## src/rtl/sprite_line_scanner.sv

```systemverilog
// rtl/sprite_line_scanner.sv - per-line sprite table scan into 4 slots, plus per-pixel hit descriptors.
module sprite_line_scanner #(
   parameter int NUM_ENTRIES = 32
) (
   input  logic        clk,
   input  logic        rst_n,
   input  logic        cfg_we,
   input  logic [4:0]  cfg_addr,
   input  logic [34:0] cfg_wdata,
   input  logic        frame_start,
   input  logic        line_start,
   input  logic [9:0]  line_y,
   input  logic        new_pixel,
   input  logic [9:0]  pixel_x,
   output logic [22:0] h0_out,
   output logic [22:0] h1_out,
   output logic [22:0] h2_out,
   output logic [22:0] h3_out,
   output logic        h_valid,
   output logic        scan_busy,
   output logic        line_overflow
);

   localparam int IW = $clog2(NUM_ENTRIES);

   typedef enum logic [1:0] {IDLE, SCAN, COMMIT} state_t;

   typedef struct packed {
      logic       valid;
      logic [4:0] level;
      logic [8:0] id;
      logic [9:0] x;
      logic [3:0] dy;
   } slot_t;

   logic [34:0]   table_q [NUM_ENTRIES];
   state_t        state_q;
   logic [IW-1:0] index_q;
   logic [9:0]    line_q;
   slot_t         pend_q [4];
   slot_t         act_q [4];
   logic [2:0]    pend_cnt_q;
   logic          pend_ovf_q;
   logic          ovf_q;
   logic [22:0]   h_q [4];
   logic          h_valid_q;

   logic [34:0] ent;
   logic [9:0]  ent_dy;
   logic        ent_match;

   // Entry under scan; a same-cycle config write is only visible next cycle.
   assign ent       = table_q[index_q];
   assign ent_dy    = line_q - ent[9:0];
   assign ent_match = ent[34] && (ent[33:25] != 9'd0) && (ent_dy[9:4] == 6'd0);

   always_ff @(posedge clk) begin
      if (!rst_n) begin
         for (int i = 0; i < NUM_ENTRIES; i++) table_q[i] <= '0;
      end else if (cfg_we) begin
         table_q[cfg_addr] <= cfg_wdata;
      end
   end

   always_ff @(posedge clk) begin
      if (!rst_n || frame_start) begin
         state_q    <= IDLE;
         index_q    <= '0;
         pend_cnt_q <= '0;
         pend_ovf_q <= 1'b0;
         ovf_q      <= 1'b0;
         for (int k = 0; k < 4; k++) begin
            pend_q[k] <= '0;
            act_q[k]  <= '0;
         end
         if (!rst_n) line_q <= '0;
      end else if (line_start) begin
         // Also restarts a scan in progress; active slots stay as they are.
         state_q    <= SCAN;
         line_q     <= line_y;
         index_q    <= '0;
         pend_cnt_q <= '0;
         pend_ovf_q <= 1'b0;
         for (int k = 0; k < 4; k++) pend_q[k] <= '0;
      end else begin
         case (state_q)
            SCAN: begin
               if (ent_match) begin
                  if (pend_cnt_q[2]) begin
                     pend_ovf_q <= 1'b1;
                  end else begin
                     pend_q[pend_cnt_q[1:0]] <= {1'b1, ent[24:20], ent[33:25], ent[19:10], ent_dy[3:0]};
                     pend_cnt_q <= pend_cnt_q + 3'd1;
                  end
               end
               index_q <= index_q + 1'b1;
               if (index_q == IW'(NUM_ENTRIES - 1)) state_q <= COMMIT;
            end
            COMMIT: begin
               for (int k = 0; k < 4; k++) act_q[k] <= pend_q[k];
               ovf_q   <= pend_ovf_q;
               state_q <= IDLE;
            end
            default: ;
         endcase
      end
   end

   logic [9:0] dx [4];
   logic       hit [4];
   logic       border [4];

   always_comb begin
      for (int k = 0; k < 4; k++) begin
         dx[k]     = pixel_x - act_q[k].x;
         hit[k]    = act_q[k].valid && (dx[k][9:4] == 6'd0);
         border[k] = (dx[k][3:0] == 4'd0) || (dx[k][3:0] == 4'd15) ||
                     (act_q[k].dy == 4'd0) || (act_q[k].dy == 4'd15);
      end
   end

   always_ff @(posedge clk) begin
      if (!rst_n) begin
         h_valid_q <= 1'b0;
         for (int k = 0; k < 4; k++) h_q[k] <= '0;
      end else begin
         h_valid_q <= new_pixel;
         if (new_pixel) begin
            for (int k = 0; k < 4; k++)
               h_q[k] <= hit[k] ? {act_q[k].level, act_q[k].id, dx[k][3:0], act_q[k].dy, border[k]} : 23'd0;
         end
      end
   end

   assign h0_out        = h_q[0];
   assign h1_out        = h_q[1];
   assign h2_out        = h_q[2];
   assign h3_out        = h_q[3];
   assign h_valid       = h_valid_q;
   assign scan_busy     = (state_q != IDLE);
   assign line_overflow = ovf_q;

endmodule

```

## config.mk

```make
export PLATFORM = asap7
export DESIGN_NAME = sprite_line_scanner
export DESIGN_NICKNAME = d
export VERILOG_FILES = /design/src/rtl/sprite_line_scanner.sv
export SDC_FILE = /design/constraint.sdc
export NUM_CORES = 2
export LEC_CHECK = 0
export BUFFER_PORTS_ARGS = -buffer_cell BUFx2_ASAP7_75t_R
export CAP_MARGIN = 30
export CORE_MARGIN = 0.75
export CORE_UTILIZATION = 35
export CORNER = TC
export CTS_CLUSTER_DIAMETER = 30
export DETAILED_ROUTE_END_ITERATION = 10
export GPL_TIMING_DRIVEN = 0
export PLACE_DENSITY = 0.57
export SETUP_SLACK_MARGIN = 30.0
export SYNTH_ARGS = -nofsm -noshare
export SYNTH_HDL_FRONTEND = slang
export SYNTH_SLANG_ARGS = --single-unit
```

## constraint.sdc

```tcl
# times in ps, capacitances in fF
create_clock -name clk -period 760 [get_ports clk]
set_input_delay 228 -clock clk [delete_from_list [all_inputs] [get_ports clk]]
set_output_delay 228 -clock clk [all_outputs]
set_load 1 [all_outputs]
```

## asap7_excerpts/config.mk

```make
# Some lines of asap7/config.mk
# The design's config.mk overrides what is set with ?=.
export DONT_USE_CELLS          = *x1p*_ASAP7* *xp*_ASAP7*
export DONT_USE_CELLS          += SDF* ICG*
export IO_PLACER_H             ?= M4
export IO_PLACER_V             ?= M5
export PLACE_DENSITY ?= 0.60
export MIN_ROUTING_LAYER       ?= M2
export MIN_CLK_ROUTING_LAYER   ?= M4
export MAX_ROUTING_LAYER       ?= M7
```

## asap7_excerpts/tech.lef

```lef
# Some lines of asap7/lef/asap7_tech_1x_201209.lef
LAYER M1
  TYPE ROUTING ;
  DIRECTION VERTICAL ;
  PITCH 0.036 ;
  WIDTH 0.018 ;
END M1
LAYER M2
  TYPE ROUTING ;
  DIRECTION HORIZONTAL ;
  WIDTH 0.018 ;
  PITCH 0.045 0.036 ;
END M2
LAYER M3
  TYPE ROUTING ;
  DIRECTION VERTICAL ;
  PITCH 0.036 ;
  WIDTH 0.018 ;
END M3
LAYER M4
  TYPE ROUTING ;
  DIRECTION HORIZONTAL ;
  PITCH 0.048 ;
  WIDTH 0.024 ;
END M4
LAYER M5
  TYPE ROUTING ;
  DIRECTION VERTICAL ;
  PITCH 0.048 ;
  WIDTH 0.024 ;
END M5
LAYER M6
  TYPE ROUTING ;
  DIRECTION HORIZONTAL ;
  PITCH 0.064 ;
  WIDTH 0.032 ;
END M6
LAYER M7
  TYPE ROUTING ;
  DIRECTION VERTICAL ;
  PITCH 0.064 ;
  WIDTH 0.032 ;
  TYPE ROUTING ;
  DIRECTION VERTICAL ;
END M7
# Some lines of asap7/lef/asap7sc7p5t_28_R_1x_220121a.lef
SITE asap7sc7p5t
  CLASS CORE ;
  SIZE 0.054 BY 0.270 ;
END asap7sc7p5t
```

## asap7_excerpts/setRC.tcl

```tcl
# Some lines of asap7/setRC.tcl
# kohm/um and fF/um, for estimates until the routed wires are extracted.
set_layer_rc -layer M2 -resistance 4.62311E-02 -capacitance 1.84542E-01
set_layer_rc -layer M3 -resistance 3.63251E-02 -capacitance 1.53955E-01
set_layer_rc -layer M4 -resistance 2.03083E-02 -capacitance 1.89434E-01
set_layer_rc -layer M5 -resistance 1.93005E-02 -capacitance 1.71593E-01
set_layer_rc -layer M6 -resistance 1.18619E-02 -capacitance 1.76146E-01
set_layer_rc -layer M7 -resistance 1.25311E-02 -capacitance 1.47030E-01
set_wire_rc -signal -resistance 3.23151E-02 -capacitance 1.73323E-01
set_wire_rc -clock -resistance 5.13971E-02 -capacitance 1.44549E-01
```

## asap7_excerpts/cells.lib

```liberty
/* Excerpt of the cell library that the flow read, with its values unchanged. It holds, for a
   selection of cell families, the type with the most total area after synthesis. Some cells of the
   worst setup path after layout are included. Some of that path's arcs have their delay table, with
   only the index points near the path's slews and loads. Of an arc's conditions, only those that
   set its delay on the path are kept. Further tables are examples, with their first few index
   points only. All files have the units and conditions of the first. Other cells, attributes and
   tables are omitted. */
/* asap7/lib/NLDM/asap7sc7p5t_AO_RVT_TT_nldm_211120.lib.gz */
library (asap7sc7p5t_AO_RVT_TT_nldm_211120) {
  delay_model : table_lookup;
  capacitive_load_unit (1,ff);
  leakage_power_unit : "1pW";
  time_unit : "1ps";
  voltage_unit : "1V";
  nom_temperature : 25;
  nom_voltage : 0.7;
  operating_conditions (PVT_0P7V_25C) {
    process : 1;
    temperature : 25;
    voltage : 0.7;
  }
  cell (AO21x1_ASAP7_75t_R) {
    area : 0.08748;
    leakage_power () {
      value : 121.333;
    }
    pin (Y) {
      direction : output;
      function : "(A1 * A2) + (B)";
      max_capacitance : 46.08;
    }
    pin (A1) {
      direction : input;
      capacitance : 0.556025;
      rise_capacitance : 0.556025;
      fall_capacitance : 0.547479;
    }
    pin (A2) {
      direction : input;
      capacitance : 0.57002;
      rise_capacitance : 0.57002;
      fall_capacitance : 0.56961;
    }
    pin (B) {
      direction : input;
      capacitance : 0.570737;
      rise_capacitance : 0.56451;
      fall_capacitance : 0.570737;
    }
  }
}
/* asap7/lib/NLDM/asap7sc7p5t_OA_RVT_TT_nldm_211120.lib.gz */
library (asap7sc7p5t_OA_RVT_TT_nldm_211120) {
  lu_table_template (delay_template_7x7_x1) {
    variable_1 : input_net_transition;
    variable_2 : total_output_net_capacitance;
  }
  cell (OA211x2_ASAP7_75t_R) {
    area : 0.11664;
    leakage_power () {
      value : 158.446;
    }
    pin (Y) {
      direction : output;
      function : "(A1 * B * C) + (A2 * B * C)";
      max_capacitance : 92.16;
    }
    pin (A1) {
      direction : input;
      capacitance : 0.488092;
      rise_capacitance : 0.483123;
      fall_capacitance : 0.488092;
    }
    pin (A2) {
      direction : input;
      capacitance : 0.516908;
      rise_capacitance : 0.516651;
      fall_capacitance : 0.516908;
    }
    pin (B) {
      direction : input;
      capacitance : 0.393812;
      rise_capacitance : 0.393812;
      fall_capacitance : 0.387549;
    }
    pin (C) {
      direction : input;
      capacitance : 0.404454;
      rise_capacitance : 0.404454;
      fall_capacitance : 0.395856;
    }
  }
  cell (OAI22x1_ASAP7_75t_R) {
    area : 0.1458;
    pin (Y) {
      direction : output;
      function : "(!A1 * !A2) + (!B1 * !B2)";
      max_capacitance : 46.08;
      timing () {
        related_pin : "A2";
        timing_sense : negative_unate;
        timing_type : combinational;
        when : "(!A1 * B1 * !B2)";
        cell_fall (delay_template_7x7_x1) {
          index_1 ("40, 80");
          index_2 ("0.72, 1.44");
          values ( \
            "17.0781, 20.4084", \
            "21.8623, 26.3294" \
          );
        }
      }
    }
    pin (A1) {
      direction : input;
      capacitance : 1.07027;
      rise_capacitance : 1.05422;
      fall_capacitance : 1.07027;
    }
    pin (A2) {
      direction : input;
      capacitance : 1.2082;
      rise_capacitance : 1.2082;
      fall_capacitance : 1.20629;
    }
    pin (B1) {
      direction : input;
      capacitance : 0.978748;
      rise_capacitance : 0.977069;
      fall_capacitance : 0.978748;
    }
    pin (B2) {
      direction : input;
      capacitance : 1.12179;
      rise_capacitance : 1.12179;
      fall_capacitance : 1.1063;
    }
  }
}
/* asap7/lib/NLDM/asap7sc7p5t_SEQ_RVT_TT_nldm_220123.lib */
library (asap7sc7p5t_SEQ_RVT_TT_nldm_220123) {
  lu_table_template (delay_template_7x7) {
    variable_1 : input_net_transition;
    variable_2 : total_output_net_capacitance;
  }
  power_lut_template (passive_power_template_7x1) {
    variable_1 : input_transition_time;
  }
  cell (DFFHQNx1_ASAP7_75t_R) {
    area : 0.2916;
    leakage_power () {
      value : 229.737;
    }
    pin (QN) {
      direction : output;
      function : "IQN";
      max_capacitance : 46.08;
      timing () {
        related_pin : "CLK";
        timing_sense : non_unate;
        timing_type : rising_edge;
        cell_rise (delay_template_7x7) {
          index_1 ("10, 20, 40");
          index_2 ("2.88, 5.76");
          values ( \
            "61.4278, 74.7336", \
            "64.6866, 77.9935", \
            "70.0953, 83.3979" \
          );
        }
      }
    }
    pin (CLK) {
      direction : input;
      capacitance : 0.474736;
      rise_capacitance : 0.474467;
      fall_capacitance : 0.474736;
      internal_power () {
        when : "(!D * !QN)";
        fall_power (passive_power_template_7x1) {
          index_1 ("5, 10");
          values ( \
            "0.573837, 0.570405" \
          );
        }
      }
    }
    pin (D) {
      direction : input;
      capacitance : 0.558822;
      rise_capacitance : 0.558822;
      fall_capacitance : 0.555706;
    }
    ff (IQN,IQNN) {
      clocked_on : "CLK";
      next_state : "!D";
    }
  }
}
/* asap7/lib/NLDM/asap7sc7p5t_SIMPLE_RVT_TT_nldm_211120.lib.gz */
library (asap7sc7p5t_SIMPLE_RVT_TT_nldm_211120) {
  lu_table_template (delay_template_7x7_x1) {
    variable_1 : input_net_transition;
    variable_2 : total_output_net_capacitance;
  }
  cell (AND2x2_ASAP7_75t_R) {
    area : 0.08748;
    pin (Y) {
      direction : output;
      function : "(A * B)";
      max_capacitance : 92.16;
      timing () {
        related_pin : "A";
        timing_sense : positive_unate;
        timing_type : combinational;
        cell_rise (delay_template_7x7_x1) {
          index_1 ("10, 20, 40");
          index_2 ("1.44, 2.88");
          values ( \
            "20.8447, 24.452", \
            "23.1758, 26.7769", \
            "27.0086, 30.6699" \
          );
        }
      }
    }
    pin (A) {
      direction : input;
      capacitance : 0.483326;
      rise_capacitance : 0.483326;
      fall_capacitance : 0.470103;
    }
    pin (B) {
      direction : input;
      capacitance : 0.526322;
      rise_capacitance : 0.526025;
      fall_capacitance : 0.526322;
    }
  }
  cell (AND3x1_ASAP7_75t_R) {
    area : 0.08748;
    leakage_power () {
      value : 100.76;
    }
    pin (Y) {
      direction : output;
      function : "(A * B * C)";
      max_capacitance : 46.08;
    }
    pin (A) {
      direction : input;
      capacitance : 0.589755;
      rise_capacitance : 0.589102;
      fall_capacitance : 0.589755;
    }
    pin (B) {
      direction : input;
      capacitance : 0.553015;
      rise_capacitance : 0.553015;
      fall_capacitance : 0.541101;
    }
    pin (C) {
      direction : input;
      capacitance : 0.55229;
      rise_capacitance : 0.55229;
      fall_capacitance : 0.539277;
    }
  }
  cell (FAx1_ASAP7_75t_R) {
    area : 0.20412;
    pin (CON) {
      direction : output;
      function : "(!A * !B) + (!A * !CI) + (!B * !CI)";
      max_capacitance : 46.08;
      timing () {
        related_pin : "B";
        timing_sense : negative_unate;
        timing_type : combinational;
        when : "(A * !CI)";
        cell_fall (delay_template_7x7_x1) {
          index_1 ("10, 20, 40");
          index_2 ("1.44, 2.88, 5.76");
          values ( \
            "21.5257, 29.8683, 46.3445", \
            "24.7767, 33.1976, 49.7263", \
            "31.0518, 39.6323, 56.3047" \
          );
        }
      }
    }
    pin (SN) {
      direction : output;
      function : "(A * B * !CI) + (A * !B * CI) + (!A * B * CI) + (!A * !B * !CI)";
      max_capacitance : 46.08;
    }
    pin (A) {
      direction : input;
      capacitance : 1.82696;
      rise_capacitance : 1.82329;
      fall_capacitance : 1.82696;
    }
    pin (B) {
      direction : input;
      capacitance : 1.99671;
      rise_capacitance : 1.99586;
      fall_capacitance : 1.99671;
    }
    pin (CI) {
      direction : input;
      capacitance : 1.49446;
      rise_capacitance : 1.4923;
      fall_capacitance : 1.49446;
    }
  }
  cell (NAND2x2_ASAP7_75t_R) {
    area : 0.1458;
    pin (Y) {
      direction : output;
      function : "(!A) + (!B)";
      max_capacitance : 92.16;
      timing () {
        related_pin : "A";
        timing_sense : negative_unate;
        timing_type : combinational;
        cell_rise (delay_template_7x7_x1) {
          index_1 ("20, 40");
          index_2 ("1.44, 2.88, 5.76");
          values ( \
            "15.6461, 18.69, 24.5359", \
            "21.1904, 25.2834, 32.0861" \
          );
        }
      }
    }
    pin (A) {
      direction : input;
      capacitance : 1.92205;
      rise_capacitance : 1.92205;
      fall_capacitance : 1.84754;
    }
    pin (B) {
      direction : input;
      capacitance : 2.03952;
      rise_capacitance : 2.03814;
      fall_capacitance : 2.03952;
    }
  }
  cell (NOR2x2_ASAP7_75t_R) {
    area : 0.1458;
    pin (Y) {
      direction : output;
      function : "(!A * !B)";
      max_capacitance : 92.16;
      timing () {
        related_pin : "A";
        timing_sense : negative_unate;
        timing_type : combinational;
        cell_fall (delay_template_7x7_x1) {
          index_1 ("10, 20, 40");
          index_2 ("2.88, 5.76, 11.52");
          values ( \
            "12.9059, 17.7242, 27.2258", \
            "16.426, 21.2654, 30.7164", \
            "21.9103, 27.9938, 37.7915" \
          );
        }
      }
    }
    pin (A) {
      direction : input;
      capacitance : 1.93079;
      rise_capacitance : 1.86264;
      fall_capacitance : 1.93079;
    }
    pin (B) {
      direction : input;
      capacitance : 2.05083;
      rise_capacitance : 2.05083;
      fall_capacitance : 2.04352;
    }
  }
  cell (OR5x1_ASAP7_75t_R) {
    area : 0.11664;
    pin (Y) {
      direction : output;
      function : "(A) + (B) + (C) + (D) + (E)";
      max_capacitance : 46.08;
      timing () {
        related_pin : "C";
        timing_sense : positive_unate;
        timing_type : combinational;
        cell_fall (delay_template_7x7_x1) {
          index_1 ("5, 10, 20, 40");
          index_2 ("1.44, 2.88");
          values ( \
            "47.5751, 54.8242", \
            "48.6544, 55.9246", \
            "50.6988, 57.9767", \
            "54.5835, 61.8386" \
          );
        }
      }
    }
    pin (A) {
      direction : input;
      capacitance : 0.516661;
      rise_capacitance : 0.516661;
      fall_capacitance : 0.515297;
    }
    pin (B) {
      direction : input;
      capacitance : 0.469667;
      rise_capacitance : 0.458156;
      fall_capacitance : 0.469667;
    }
    pin (C) {
      direction : input;
      capacitance : 0.468006;
      rise_capacitance : 0.456165;
      fall_capacitance : 0.468006;
    }
    pin (D) {
      direction : input;
      capacitance : 0.468636;
      rise_capacitance : 0.457041;
      fall_capacitance : 0.468636;
    }
    pin (E) {
      direction : input;
      capacitance : 0.505944;
      rise_capacitance : 0.493509;
      fall_capacitance : 0.505944;
    }
  }
}
```

**Use of the excerpt's cells after synthesis**

Instances and area:

| library cell | number | area of all instances (um^2) |
|---|---|---|
| DFFHQNx1 | 1472 | 429.235 |
| AND3x1 | 1301 | 113.811 |
| AO21x1 | 1272 | 111.275 |
| OA211x2 | 529 | 61.703 |
| OAI22x1 | 237 | 34.555 |
| AND2x2 | 60 | 5.249 |
| FAx1 | 23 | 4.695 |
| OR5x1 | 8 | 0.933 |
| NAND2x2 | 1 | 0.146 |
| other types (31) | 3341 | 233.513 |
| total | 8244 | 995.114 |

**Cell delays on the worst setup path of the routed design**

With extracted wires. A load is pins plus wire; the timer also models wire resistance, so a delay can differ from the table's value at that load.

- Kind: register to register
- Launch clock arrival: 105.5 ps

Arcs:

| library cell | arc | edge in and out | wire delay to the input (ps) | slew at the input (ps) | load capacitance (fF) | cell delay (ps) | output arrival (ps) |
|---|---|---|---|---|---|---|---|
| DFFHQNx1 | CLK->QN | rise->rise | 0.0 | 15.6 | 4.88 | 72.2 | 177.7 |
| BUFx6f | A->Y | rise->rise | 0.6 | 56.0 | 6.75 | 30.4 | 208.8 |
| NOR2x2 | A->Y | rise->fall | 0.8 | 16.1 | 8.27 | 22.3 | 231.9 |
| BUFx6f | A->Y | fall->fall | 4.3 | 38.8 | 10.80 | 31.4 | 267.7 |
| OA211x2 | B->Y | fall->fall | 1.6 | 20.3 | 0.62 | 37.9 | 307.2 |
| AO21x1 | B->Y | fall->fall | 0.0 | 12.6 | 2.24 | 28.5 | 335.7 |
| OA21x2 | A1->Y | fall->fall | 0.6 | 21.5 | 2.26 | 29.8 | 366.1 |
| OR4x2 | C->Y | fall->fall | 0.5 | 14.6 | 4.79 | 55.7 | 422.3 |
| NAND2x2 | A->Y | fall->rise | 1.5 | 31.8 | 2.13 | 20.6 | 444.5 |
| FAx1 | B->CON | rise->fall | 0.2 | 24.2 | 2.38 | 31.6 | 476.2 |
| OA211x2 | A1->Y | fall->fall | 0.2 | 43.4 | 1.96 | 42.3 | 518.7 |
| OR5x1 | C->Y | fall->fall | 0.1 | 17.3 | 1.58 | 50.8 | 569.6 |
| OA21x2 | A1->Y | fall->fall | 0.2 | 22.8 | 2.15 | 29.9 | 599.7 |
| XNOR2x2 | A->Y | fall->rise | 0.2 | 14.1 | 2.66 | 34.0 | 633.9 |
| AND2x2 | A->Y | rise->rise | 0.1 | 17.8 | 0.51 | 20.3 | 654.4 |
| AND5x1 | D->Y | rise->rise | 0.0 | 8.4 | 4.06 | 53.8 | 708.1 |
| OR2x2 | B->Y | rise->rise | 0.4 | 45.7 | 1.22 | 29.0 | 737.5 |
| BUFx6f | A->Y | rise->rise | 0.0 | 11.0 | 14.70 | 24.8 | 762.4 |
| BUFx6f | A->Y | rise->rise | 1.6 | 27.8 | 17.19 | 28.1 | 792.0 |
| OAI22x1 | A2->Y | rise->fall | 9.3 | 43.3 | 0.81 | 17.9 | 819.2 |

- Arrival time: 819.3 ps
- Required time: 852.1 ps
- Path slack: 32.8 ps

==> flow_metrics.tcl <==
set metrics [dict create \
    grt_pass1_vias 65800 \
    leakagePower_nw 1150 \
    root_buffer "BUFx16f" \
    syn_area_sq_um 995 \
    arrival_ps 819 \
    synth_area_leaders "DFFHQNx1, AND3x1, AO21x1, OA211x2, INVx1" \
    clk_pin_slew_ps 19 \
    finalCritPeriodShare 0.957 \
    fin_cells 9185 \
    ys_warn_count 1 \
    gp_congestion 0.640 \
    hpwl_microns 26300 \
    tightest_slew_ps 129 \
    synth_area_per_cell_sq_um 0.121 \
    core_area_sq_um 2830 \
    dieArea_sq_um 3010 \
    hold_buffers 0 \
    clock_latency_ps 110 \
    grt_max_degree 26 \
    status "finished clean" \
    nets 8610 \
    ant_nets 0 \
    pre_cts_slack_ps -79.1 \
    io_buffers 159 \
    hold-path-cell-count 1 \
    finalSetupTns_ps 0 \
    synth.distinct_cells 40 \
    synthesis.nets 8333 \
    max_freq_ghz 1.38 \
    fin_worst_skew_ps 14.7 \
    drcViolationCount 0 \
    vias 80300 \
    multi_input_area_sq_um 449 \
    num_rows 197 \
    drt_pre_antenna_iters 5 \
    ff_latch_area_sq_um 429 \
    slew_viol_final 0 \
    startpoint_type "flop" \
    routed_wl_microns 34800 \
    cts-buffers-inserted 84 \
    fillerInstances 13700 \
    slew_headroom 0.597 \
    dpl_cell_area_sq_um 1020 \
    vdd_drop_max_v 0.00274 \
    synth_ff_type "DFFHQNx1" \
    crit_fanout 10 \
    drive_gt1_frac 0.217 \
    initial_core_util 0.351 \
    r2r-end "pend_q[1][11]$_SDFFCE_PN0P_" \
    reg2reg_depth 19 \
    cellPowerDensity_nw_per_um2 4400 \
    synth.most_common_cell "DFFHQNx1" \
    yosysTopAreaCellShare 0.431 \
    clock-sinks 1472 \
    crit_end "pend_q[1][11]$_SDFFCE_PN0P_" \
    post-route-util 0.381 \
    syn_inst 8244 \
    synthTopCellsByCount "DFFHQNx1, INVx1, AND3x1, AO21x1, BUFx2" \
    hp-class "reg -> reg" \
    ys_seq_area_frac 0.431 \
    ys_ff_latch 1472 \
    dp.cells 8996 \
    hold_violations 0 \
    grt_overflow_total 0 \
    cts_buffer_depth 3 \
    htreeDepth 3 \
    synth-async-reset-ratio 0 \
    rsz0062_at_grt "yes" \
    endpoint_kind "flop" \
    track_usage 0.132 \
    fin_area_sq_um 1080 \
    syn_to_final_growth_pct 8.48 \
    rrSetupSlack_ps 33 \
    period_needed_ps 727 \
    insertedDiodeCount 0 \
    io_pins 161 \
    setup_viol 0 \
    via_per_inst 8.74 \
    cts_tree "done" \
    grt_first_pass_wirelength_microns 46600 \
    drv_cap 0 \
    drtIter0Drc 2276 \
    timing.final.ws_setup_ps 32.8 \
    critPathKind "reg -> reg" \
    worstPathRequired_ps 852 \
    die_y_microns 54.8 \
    yosysTopAreaCell "DFFHQNx1" \
    die_w_microns 54.8 \
    wl_per_cell_microns 3.79 \
]
flip-flops by register name, summed over array words and instances, names as in the netlist, named ones only:
name / cells
table_q: 1120
pend_ovf_q: 1
h_valid: 1
h_q: 92
index_q: 5
line_q: 10
line_overflow: 1
pend_cnt_q: 3
act_q: 116
pend_q: 116
state_q: 2
placed cells by master (no fill, tap or decap), types with 14 or more instances in the layout:
master and count:
INVx3 14, OA21x2 44, DFFHQNx1 1471, XNOR2x2 22
AND2x2 58, OR2x2 21, BUFx2 847, AND3x1 1301
BUFx24 85, BUFx6f 24, AO21x2 20, OAI21x1 18
INVx1 1367, BUFx12f 16, OR3x1 310, AND4x1 16
BUFx4f 34, OA211x2 529, NAND2x1 574, MAJx2 18
AO21x1 1272, OAI22x1 237, BUFx3 60, NOR3x1 30
NOR2x1 61, FAx1 23, OR4x1 17
power by group:
part           switching [mW]  total (mW)  internal [mW]  leakage (nW)
sequential            0.00791        2.33           2.32           322
combinational           0.149       0.215         0.0661           748
clock                   0.878        2.20           1.33          74.7
worst min path at each step:
stage                                 from                    endpoint  slack, ps
2_1_floorplan   act_q[0][57]$_SDFFCE_PN0P_  act_q[0][57]$_SDFFCE_PN0P_         50
3_3_place_gp       h_q[2][0]$_SDFFCE_PN0P_     h_q[2][0]$_SDFFCE_PN0P_         52
3_5_place_dp    pend_q[2][0]$_SDFFCE_PN0P_  act_q[0][58]$_SDFFCE_PN0P_         52
4_1_cts         pend_q[0][0]$_SDFFCE_PN0P_   act_q[0][0]$_SDFFCE_PN0P_         48
5_1_grt        pend_q[2][17]$_SDFFCE_PN0P_  act_q[0][75]$_SDFFCE_PN0P_         48
6_report       pend_q[0][25]$_SDFFCE_PN0P_  act_q[0][25]$_SDFFCE_PN0P_         47
layout make-up:
class,instances,share of cell area
Clock inverter,24,0.00303
Sequential cell,1472,0.398
Timing Repair Buffer,191,0.0135
Clock buffer,133,0.0416
Multi-Input combinational cell,4638,0.416
Inverter,1371,0.0556
Tap cell,593,0.0160
Buffer,763,0.0569
timing repair:
| action | CTS | global route |
|---|---|---|
| endpoints found under the setup margin | 118 | 91 |
| setup buffers | 7 | 24 |
| cloned | 0 | 1 |
| pin swaps | 4 | 14 |
| resized for setup | 70 | 46 |
cell families after synthesis:
group	count (synthesis)	synth area share
compound gates	2154	0.223
buf+inv	2134	0.118
simple gates	2409	0.215
fa+ha+maj	41	0.00709
xor+xnor	34	0.00548
flops	1472	0.431
stage by stage:
| step | hold slack (ps) | total power [mW] |
|---|---|---|
| floorplan | 49.7 | 2.55 |
| global placement | 52.1 | 2.61 |
| detailed placement | 52.4 | 2.62 |
| CTS | 47.5 | 4.74 |
| global route | 48.0 | 4.81 |
| finish | 47.3 | 4.74 |
per-layer routing:
layer / track usage / vias to the layer above / routed length, microns
M3: 0.262 / 6657 / 16300
M4: 0.0580 / 627 / 4750
M1: - / 27900 / -
M5: 0.0247 / 32 / 970
M2: 0.299 / 45100 / 12700
M7: 0.000291 / - / 14
M6: 0.00189 / 4 / 72
critical path, stage by stage (launching register included):
cell      delay (ps)
DFFHQNx1          72
BUFx6f            30
NOR2x2            22
BUFx6f            31
OA211x2           38
AO21x1            28
OA21x2            30
OR4x2             56
NAND2x2           21
FAx1              32
OA211x2           42
OR5x1             51
OA21x2            30
XNOR2x2           34
AND2x2            20
AND5x1            54
OR2x2             29
BUFx6f            25
BUFx6f            28
OAI22x1           18
No activity file was read; power rests on OpenSTA's default activity.
